===== src/rtl/control_sequencer.sv =====
// -----------------------------------------------------------------------------
// control_sequencer
//
// Registered, multi-cycle control unit that drives the ID/EX control fields.
// Single-cycle opcodes decode directly. Multi-word load/store (LDM/STM)
// expands into BEATS back-to-back micro-ops, and seq_busy holds fetch/decode
// while the expansion runs. hazard_stall inserts a bubble. exception squashes
// the current operation and returns the sequencer to IDLE.
//
// Optional feature: define ILLEGAL_OP_TRAP_EN to pulse illegal_op for one
// cycle when an opcode outside 0-15 is accepted. Without the macro such
// opcodes are a silent NOP and illegal_op is tied to 0.
//
// Ports
//   clk          rising-edge clock
//   reset        asynchronous, active-high reset
//   opcode       opcode of the instruction in decode
//   id_valid     decode slot holds a real instruction
//   hazard_stall bubble request from the hazard unit
//   exception    flush request (highest priority)
//   RegWr, ExtOp, MemRd, MemWr, WBdata, Data_write   registered 1-bit controls
//   ALUOp        registered ALU operation
//   RegDst, RegReadB, ALUSrc                         registered 2-bit selects
//   beat_idx     beat number of the current micro-op (0 for single ops)
//   seq_busy     combinational; 1 = hold PC and IF/ID this cycle
//   illegal_op   registered one-cycle trap pulse (ILLEGAL_OP_TRAP_EN only)
// -----------------------------------------------------------------------------
module control_sequencer #(
    parameter int OPC_W   = 6,
    parameter int BEATS   = 2,
    parameter int BEAT_W  = ($clog2(BEATS) > 0 ? $clog2(BEATS) : 1),
    parameter int LDM_OPC = 8,
    parameter int STM_OPC = 9
) (
    input  logic              clk,
    input  logic              reset,
    input  logic [OPC_W-1:0]  opcode,
    input  logic              id_valid,
    input  logic              hazard_stall,
    input  logic              exception,
    output logic              RegWr,
    output logic              ExtOp,
    output logic              MemRd,
    output logic              MemWr,
    output logic              WBdata,
    output logic              Data_write,
    output logic [2:0]        ALUOp,
    output logic [1:0]        RegDst,
    output logic [1:0]        RegReadB,
    output logic [1:0]        ALUSrc,
    output logic [BEAT_W-1:0] beat_idx,
    output logic              seq_busy,
    output logic              illegal_op
);

    localparam logic S_IDLE  = 1'b0;
    localparam logic S_MULTI = 1'b1;

    localparam logic [BEAT_W-1:0] LAST_BEAT = BEAT_W'(BEATS - 1);
    localparam logic              MULTI_EN  = (BEATS > 1);

    // Control bundle packing, MSB first:
    // RegWr, ExtOp, MemRd, MemWr, WBdata, Data_write, ALUOp[2:0],
    // RegDst[1:0], RegReadB[1:0], ALUSrc[1:0]
    function automatic logic [14:0] single_ctrl(input logic [3:0] op);
        case (op)
            4'd0:    single_ctrl = 15'b1_0_0_0_0_0_000_00_00_00; // OR
            4'd1:    single_ctrl = 15'b1_0_0_0_0_0_001_00_00_00; // ADD
            4'd2:    single_ctrl = 15'b1_0_0_0_0_0_010_00_00_00; // SUB
            4'd3:    single_ctrl = 15'b1_0_0_0_0_0_011_00_00_00; // CMP
            4'd4:    single_ctrl = 15'b1_0_0_0_0_0_000_00_00_01; // ORI
            4'd5:    single_ctrl = 15'b1_1_0_0_0_0_001_00_00_01; // ADDI
            4'd6:    single_ctrl = 15'b1_1_1_0_1_0_001_00_00_01; // LW
            4'd7:    single_ctrl = 15'b0_1_0_1_0_0_001_00_01_01; // SW
            4'd10, 4'd11, 4'd12:
                     single_ctrl = 15'b0_1_0_0_0_0_100_00_00_00; // branch
            4'd13, 4'd14:
                     single_ctrl = 15'b0_1_0_0_0_0_000_00_00_00; // jump
            4'd15:   single_ctrl = 15'b1_1_0_0_0_1_000_10_00_00; // CLL
            default: single_ctrl = '0;
        endcase
    endfunction

    // Beat 0 addresses/selects the first word; later beats use the
    // incremented base and the alternate register port.
    function automatic logic [14:0] beat_ctrl(input logic stm, input logic first);
        if (!stm)
            beat_ctrl = first ? 15'b1_1_1_0_1_0_001_01_00_10
                              : 15'b1_1_1_0_1_0_001_00_00_01;
        else
            beat_ctrl = first ? 15'b0_1_0_1_0_0_001_10_10_10
                              : 15'b0_1_0_1_0_0_001_01_01_01;
    endfunction

    logic              state_reg, state_next;
    logic [BEAT_W-1:0] cnt_reg, cnt_next;
    logic              is_stm_reg, is_stm_next;
    logic [14:0]       ctrl_reg, ctrl_next;
    logic [BEAT_W-1:0] beat_reg, beat_next;
    logic              busy_raw;

    logic op_is_ldm, op_is_stm, op_in_range;
    assign op_is_ldm   = (opcode == OPC_W'(LDM_OPC));
    assign op_is_stm   = (opcode == OPC_W'(STM_OPC));
    assign op_in_range = ((opcode >> 4) == '0);

`ifdef ILLEGAL_OP_TRAP_EN
    logic illegal_reg, illegal_next;
`endif

    always_comb begin
        state_next  = state_reg;
        cnt_next    = cnt_reg;
        is_stm_next = is_stm_reg;
        ctrl_next   = '0;
        beat_next   = '0;
        busy_raw    = 1'b0;
`ifdef ILLEGAL_OP_TRAP_EN
        illegal_next = 1'b0;
`endif
        // Busy in MULTI ignores hazard_stall so decode stays held across a bubble.
        if (state_reg == S_MULTI)
            busy_raw = (cnt_reg != LAST_BEAT);

        if (exception) begin
            state_next = S_IDLE;
            cnt_next   = '0;
        end else if (hazard_stall) begin
            // bubble only; sequencing state holds
        end else if (state_reg == S_MULTI) begin
            // Micro-ops come from the latched opcode, not the decode slot.
            ctrl_next = beat_ctrl(is_stm_reg, 1'b0);
            beat_next = cnt_reg;
            if (cnt_reg == LAST_BEAT) begin
                state_next = S_IDLE;
                cnt_next   = '0;
            end else begin
                cnt_next = cnt_reg + BEAT_W'(1);
            end
        end else if (id_valid) begin
            if (op_is_ldm || op_is_stm) begin
                is_stm_next = op_is_stm;
                ctrl_next   = beat_ctrl(op_is_stm, 1'b1);
                if (MULTI_EN) begin
                    state_next = S_MULTI;
                    cnt_next   = BEAT_W'(1);
                    busy_raw   = 1'b1;
                end
            end else if (op_in_range) begin
                ctrl_next = single_ctrl(opcode[3:0]);
            end else begin
`ifdef ILLEGAL_OP_TRAP_EN
                illegal_next = 1'b1;
`endif
            end
        end
    end

    always_ff @(posedge clk or posedge reset) begin
        if (reset) begin
            state_reg  <= S_IDLE;
            cnt_reg    <= '0;
            is_stm_reg <= 1'b0;
            ctrl_reg   <= '0;
            beat_reg   <= '0;
        end else begin
            state_reg  <= state_next;
            cnt_reg    <= cnt_next;
            is_stm_reg <= is_stm_next;
            ctrl_reg   <= ctrl_next;
            beat_reg   <= beat_next;
        end
    end

`ifdef ILLEGAL_OP_TRAP_EN
    always_ff @(posedge clk or posedge reset) begin
        if (reset)
            illegal_reg <= 1'b0;
        else
            illegal_reg <= illegal_next;
    end
    assign illegal_op = illegal_reg;
`else
    assign illegal_op = 1'b0;
`endif

    assign {RegWr, ExtOp, MemRd, MemWr, WBdata, Data_write,
            ALUOp, RegDst, RegReadB, ALUSrc} = ctrl_reg;
    assign beat_idx = beat_reg;
    // Exception and reset both release fetch immediately.
    assign seq_busy = busy_raw & ~exception & ~reset;

endmodule


===== config.mk =====
export PLATFORM = ihp-sg13g2
export DESIGN_NAME = control_sequencer
export DESIGN_NICKNAME = d
export VERILOG_FILES = /design/src/rtl/control_sequencer.sv
export SDC_FILE = /design/constraint.sdc
export NUM_CORES = 1
export LEC_CHECK = 0
export ABC_AREA = 1
export BUFFER_PORTS_ARGS = -buffer_cell sg13g2_buf_2
export CAP_MARGIN = 20
export CORE_MARGIN = 30
export CORE_UTILIZATION = 40
export DETAILED_ROUTE_END_ITERATION = 10
export PLACE_DENSITY = 0.7
export SYNTH_ARGS = -nofsm -noshare
export SYNTH_HDL_FRONTEND = slang
export SYNTH_SLANG_ARGS = --single-unit
export TNS_END_PERCENT = 30

===== constraint.sdc =====
create_clock -name clk -period 2 [get_ports clk]
set_input_delay 0.2 -clock clk [delete_from_list [all_inputs] [get_ports clk]]
set_output_delay 0.2 -clock clk [all_outputs]
set_load 0.05 [all_outputs]

==> results.md, run 1 <==
* Status: finished clean
* Worst path top cell family by delay: buffers and inverters
* Initial Utilization at 41.9%
* 1st-pass router iterations at 4
* Metal3 wire len at 1300 um
* Clock sink total at 18
* # rows at 16
* Syn_area_per_cell at 15.1 um^2
* Post-DP HPWL at 2590 um
* Metal4 wire length at 62 um
* CP dominant cell by count: buf_2
* Register area share after synthesis at 55.7%
* First-pass GRT wire length at 4900 um
* Slowest-stage cell, CP: nor3_1
* CP Class: input pin to output pin
* DR vias/cell at 5.44
* Grt Metal2 use at 7.83%
* Placeable Area at 0.00377 mm^2
* Post-synthesis cell count at 105
* Largest stage delay on the critical path at 0.17 ns
* Critical path, cell by cell: buf_2 > inv_4 > nor3_1 > nand2_1 > a21oi_1 > buf_2
* CTS tree: done
* Pwr/cell area at 349 mW/mm^2
* Largest vdd supply drop at 2.79 mV
* Ports at 29
* CP max FO at 6
* Number of global-route vias before repair at 774
* Type of origin of the critical path: input pin
* I/O Buffers at 27
* Critical Path AT at 0.89 ns
* Diode count at 0
* Worst-Skew Late Latency at 0.18 ns
* Final instance area at 0.00188 mm^2
* Yosys Warn Count at 1
* Hold Slack at 0.180 ns
* GR Layer Usage Metal4 at 0%
* Fin crit period at 1.09 ns
* Max Root-Sink Buffers at 2
* Well Taps at 0
* Max-fanout violation count at 0
* Gr usage total at 2.94%
* Routed len/inst at 22.2 um
* Distinct cells, synth at 18
* Antenna violations before repair at 0
* Area grow syn2layout at 19.0%
* Commonest non-fill, non-tap cell in the layout: buf_2
* Via count at 756
* Most frequent cells in the layout: 32 x buf_2, 19 x nand2_1, 18 x dfrbpq_1
* Share of layout cells above drive strength 1 at 31.7%
* Clock Tree Root: buf_2
* Layout Skew at 0.00476 ns
* Final worst slack at 0.907 ns
* H-tree Lvls at 2
* Syn_nets at 116
* Area of the die at 0.0151 mm^2
* Grt peak-use layer: Metal2
* Post-Synthesis Cell Area at 0.00158 mm^2
* Total CTS buffers at 5
* Worst slew margin at 92.0%
* Setup TNS at 0 ns
* DRT iter0 DRCs at 55
* Final worst-path cycle share at 54.6%
* Final total power at 0.658 mW
* Leakage at 124 nW
* Finished Layout Cells at 139
* Metal3 Use GR at 4.35%
* DIE HEIGHT at 123 um
* Layout Utilization at 49.9%
* Post-CTS Resized at 0
* # DRC at 0
* Fillers at 235
* Final wirelength at 3090 um
* Max cap viols at 0
* Worst-path clk slew at 0.05 ns
* Post-CTS setup-driven buffer insertion count at 0
* Largest net degree at the start of global routing at 9
* Unrepaired setup endpoints after global routing: false
* Fin nets at 150
* DRT antenna net count at 0
* CP endpoint kind: output pin
* Max Freq at 915 MHz
* Metal2 wire length at 1720 um
* Gpl congestion at 0.521
* Max Slew Vio Count at 0
* Placed instance area at 0.00183 mm^2
* FF+latch count, synth at 18
* Slew @ Worst Pin at 0.200 ns
* Count of final hold-check violations at 0
* Final setup violation count at 0
* Die width at 123 um
* Multi-input gate area at 568 um^2
* Total grt overflow at 0
* Hold Path Class: input pin to register
* Sequential Area at 882 um^2
* Worst Path Buf+Inv at 3
* Number of flip-flops under the largest register name at 14
* Place WS at 0.904 ns
* Placed cell count at 132
* Required time of the critical path at 1.80 ns
* Hold buffer count at CTS at 0
[worst reg2reg max path, stage delays in order, from the launching register on]
cell      delay [ns]
dfrbpq_1        0.24
inv_4           0.06
nand2_2         0.05
inv_1           0.05
nand2_2         0.06
nor2_2          0.07
nand2_2         0.08
nor2_2          0.08
inv_2           0.05
nand2_1         0.03
[synth_stat cells (all sizes together)]
library cell | instances | area [um^2]
a21o | 1 | 12.7
a21oi | 7 | 63.5
buf | 2 | 14.5
dfrbpq | 18 | 882
inv | 17 | 111
nand2 | 23 | 181
nand3 | 6 | 54.4
nand4 | 2 | 21.8
nor2 | 20 | 160
nor2b | 1 | 9.07
nor3 | 4 | 36.3
nor4 | 1 | 10.9
o21ai | 2 | 18.1
tielo | 1 | 7.26
[layout make-up]
type                    instances  area share, %
tie cells                       1          0.385
clock inverters                 2          0.578
flip-flops and latches         18           46.8
inverters                      17           5.88
clock buffers                   5           2.41
repair buffers                 29           13.8
multi-input cells              67           30.2
[per-layer routing]
| layer | up-vias | part of all wire, % |
|---|---|---|
| Metal5 | - | 0 |
| Metal4 | 0 | 2.0 |
| Metal3 | 13 | 42 |
| Metal2 | 335 | 56 |
| Metal1 | 408 | - |
[power breakdown]
group | switching, mW | internal [mW]
logic | 0.0300 | 0.0133
registers | 0.00122 | 0.489
clock network | 0.0724 | 0.0525
[cell families (layout without fill, tap and decap cells)]
kind of cell,count (synthesis),after routing,synth area share (%)
AND/OR/NAND/NOR,57,57,29.9
buffers and inverters,19,53,7.91
flip-flops,18,18,55.7
AO/OA/AOI/OAI,10,10,5.96
other,1,1,0.459
[worst paths after layout]
path	startpoint	slack [ns]	end	cells past startpoint
setup / recovery	opcode[3]	0.91	seq_busy	6
hold / removal	opcode[2]	0.18	ctrl_reg[7]$_DFF_PP0_	2
setup reg to reg	state_reg$_DFFE_PP0P_	1.11	ctrl_reg[5]$_DFF_PP0_	9
hold reg to reg	cnt_reg$_DFFE_PP0P_	0.32	cnt_reg$_DFFE_PP0P_	2
max in group asynchronous	reset	1.20	ctrl_reg[1]$_DFF_PP0_	4
min in group asynchronous	reset	0.31	ctrl_reg[0]$_DFF_PP0_	2
Power figures use the tool's default switching activity.
==> run 2: changes to the inputs <==
==> constraint.sdc (replaced) <==
create_clock -name clk -period 1.1 [get_ports clk]
set_input_delay 0.11 -clock clk [delete_from_list [all_inputs] [get_ports clk]]
set_output_delay 0.11 -clock clk [all_outputs]
set_load 0.05 [all_outputs]
==> run 2 against run 1 <==
Net effect: first-iteration DRC count fell by 11%; power rose by 82%; utilization rose by 0.19 points.
==> results.md, run 2 (synthesis results as in run 1) <==
* Max Root-Sink Buffers at 2 (unchanged)
* Initial Utilization at 41.9% (unchanged)
* CP Class: register to output pin
* H-tree Lvls at 2 (unchanged)
* Total CTS buffers at 5 (unchanged)
* Unrepaired setup endpoints after global routing: false
* Worst slew margin at 92.7% (+0.67 points)
* # rows at 16 (unchanged)
* Placeable Area at 0.00377 mm^2 (unchanged)
* Hold Crit Depth at 2 (unchanged)
* Final worst slack at 0.0765 ns (-0.831 ns)
* CTS tree: done
* DRT antenna net count at 0 (unchanged)
* Max cap viols at 0 (unchanged)
* Post-DP HPWL at 2620 um (+1.3%)
* Metal3 Use GR at 4.58% (+0.23 points)
* Final instance area at 0.00189 mm^2 (+0.38%)
* Grt Metal2 use at 7.21% (-0.63 points)
* CP endpoint kind: output pin
* Comb pwr share at 6.7% (about the same)
* Final worst-path cycle share at 93.0%
* Via count at 743 (-1.7%)
* Well Taps at 0 (unchanged)
* Largest vdd supply drop at 3.38 mV (+21%)
* Fin nets at 151 (+0.67%)
* 1st-pass router iterations at 4 (unchanged)
* Critical Path AT at 0.91 ns (+0.02 ns)
* Die width at 123 um (unchanged)
* Ports at 29 (unchanged)
* Cells on worst reg2reg path at 7 (-2)
* Sequential Power Share at 74.2% (-0.2 points)
* GR Layer Usage Metal4 at 0% (unchanged)
* Most frequent cells in the layout: 32 x buf_2, 19 x nand2_1, 18 x dfrbpq_1
* Post-CTS Resized at 0 (unchanged)
* Hold buffer count at CTS at 0 (unchanged)
* Max Freq at 977 MHz
* Status: finished clean
* Layout Utilization at 50.1% (+0.19 points)
* Leakage at 125 nW (+0.41%)
* Max-fanout violation count at 0 (unchanged)
* Routed len/inst at 22.0 um (-1.1%)
* Worst-path clk slew at 0.05 ns (about the same)
* Clk pwr share at 19.2% (+0.2 points)
* # DRC at 0 (unchanged)
* Fillers at 232 (-1.3%)
* Gpl congestion at 0.520 (-0.25%)
* P_sw at 0.192 mW (+85%)
* Area of the die at 0.0151 mm^2 (unchanged)
* Hold Slack at 0.0897 ns (-0.0900 ns)
* Worst-Skew Late Latency at 0.18 ns (about the same)
* Finished Layout Cells at 140 (+0.72%)
* Post-CTS setup-driven buffer insertion count at 0 (unchanged)
* Placed cell count at 133 (+0.76%)
* Final setup violation count at 0 (unchanged)
* Place WS at 0.204 ns (-0.700 ns)
* Pwr/cell area at 635 mW/mm^2 (+82%)
* Antenna violations before repair at 0 (unchanged)
* Hold Path Class: input pin to register
* Area grow syn2layout at 19.5%
* CP max FO at 5 (-1)
* DIE HEIGHT at 123 um (unchanged)
* Final total power at 1.20 mW (+82%)
* Number of global-route vias before repair at 763 (-1.4%)
* Type of origin of the critical path: register
* Grt peak-use layer: Metal2
* Total grt overflow at 0 (unchanged)
* Fin crit period at 1.02 ns
* Max Slew Vio Count at 0 (unchanged)
* Diode count at 0 (unchanged)
* Final wirelength at 3070 um (-0.39%)
* I/O Buffers at 27 (unchanged)
* Count of final hold-check violations at 0 (unchanged)
* Number of flip-flops under the largest register name at 14 (unchanged)
* DRT iter0 DRCs at 49 (-11%)
* Largest net degree at the start of global routing at 9 (unchanged)
* Int Pwr at 1.01 mW (+82%)
* Clock Tree Root: buf_2
* DR vias/cell at 5.31 (-2.4%)
* First-pass GRT wire length at 4790 um (-2.2%)
* Required time of the critical path at 0.99 ns (-0.81 ns)
* Slew @ Worst Pin at 0.183 ns (-0.0167 ns)
* Commonest non-fill, non-tap cell in the layout: buf_2
* Share of layout cells above drive strength 1 at 31.4% (-0.23 points)
* Gr usage total at 2.87% (-0.072 points)
* Placed instance area at 0.00183 mm^2 (+0.40%)
* Setup TNS at 0 ns (unchanged)
* Layout Skew at 0.00444 ns (-0.000324 ns)
* Switching Share at 16.0% (+0.23 points)
* Clock sink total at 18 (unchanged)
[run 2: cell count changes in the layout (fill, tap and decap cells not counted), sizes merged]
cell and delta:
buf +1
[run 2: worst paths after layout]
kind	startpoint	endpoint	slack, ns
worst min-delay path	opcode[2]	ctrl_reg[7]$_DFF_PP0_	0.09
min in group asynchronous	reset	ctrl_reg[11]$_DFF_PP0_	0.36
worst min register to register	cnt_reg$_DFFE_PP0P_	cnt_reg$_DFFE_PP0P_	0.31
max in group asynchronous	reset	ctrl_reg[3]$_DFF_PP0_	0.49
worst max register to register	state_reg$_DFFE_PP0P_	ctrl_reg[11]$_DFF_PP0_	0.20
worst max-delay path	state_reg$_DFFE_PP0P_	seq_busy	0.08
[run 2: power groups by stage]
stage,logic (mW),registers (mW),clock network [mW]
3_3_place_gp,0.0780,0.904,0
5_1_grt,0.0876,0.889,0.263
3_5_place_dp,0.0796,0.904,0
2_1_floorplan,0.0420,0.909,0
4_1_cts,0.0797,0.890,0.236
6_report,0.0800,0.890,0.230
[run 2: area by class of cell]
cell class	instances	area, um^2	area share (%)
tie	1	7.26	0.384
inverter	17	111	5.85
multi-input combinational	67	568	30.0
timing repair buffer	30	267	14.1
clock buffer	5	45.4	2.40
clock inverter	2	10.9	0.576
sequential	18	882	46.6
[run 2: critical path, stage by stage (launching register included)]
cell      delay [ns]
dfrbpq_1        0.25
nand2_1         0.10
nand4_1         0.11
a21oi_1         0.10
buf_2           0.17
[run 2: per-layer routing]
layer | wire length (um) | part of all wire (%) | vias to the layer above
Metal1 | - | - | 408
Metal2 | 1680 | 55 | 329
Metal3 | 1380 | 45 | 6
Metal4 | 13 | 0.42 | 0
Metal5 | 0 | 0 | -
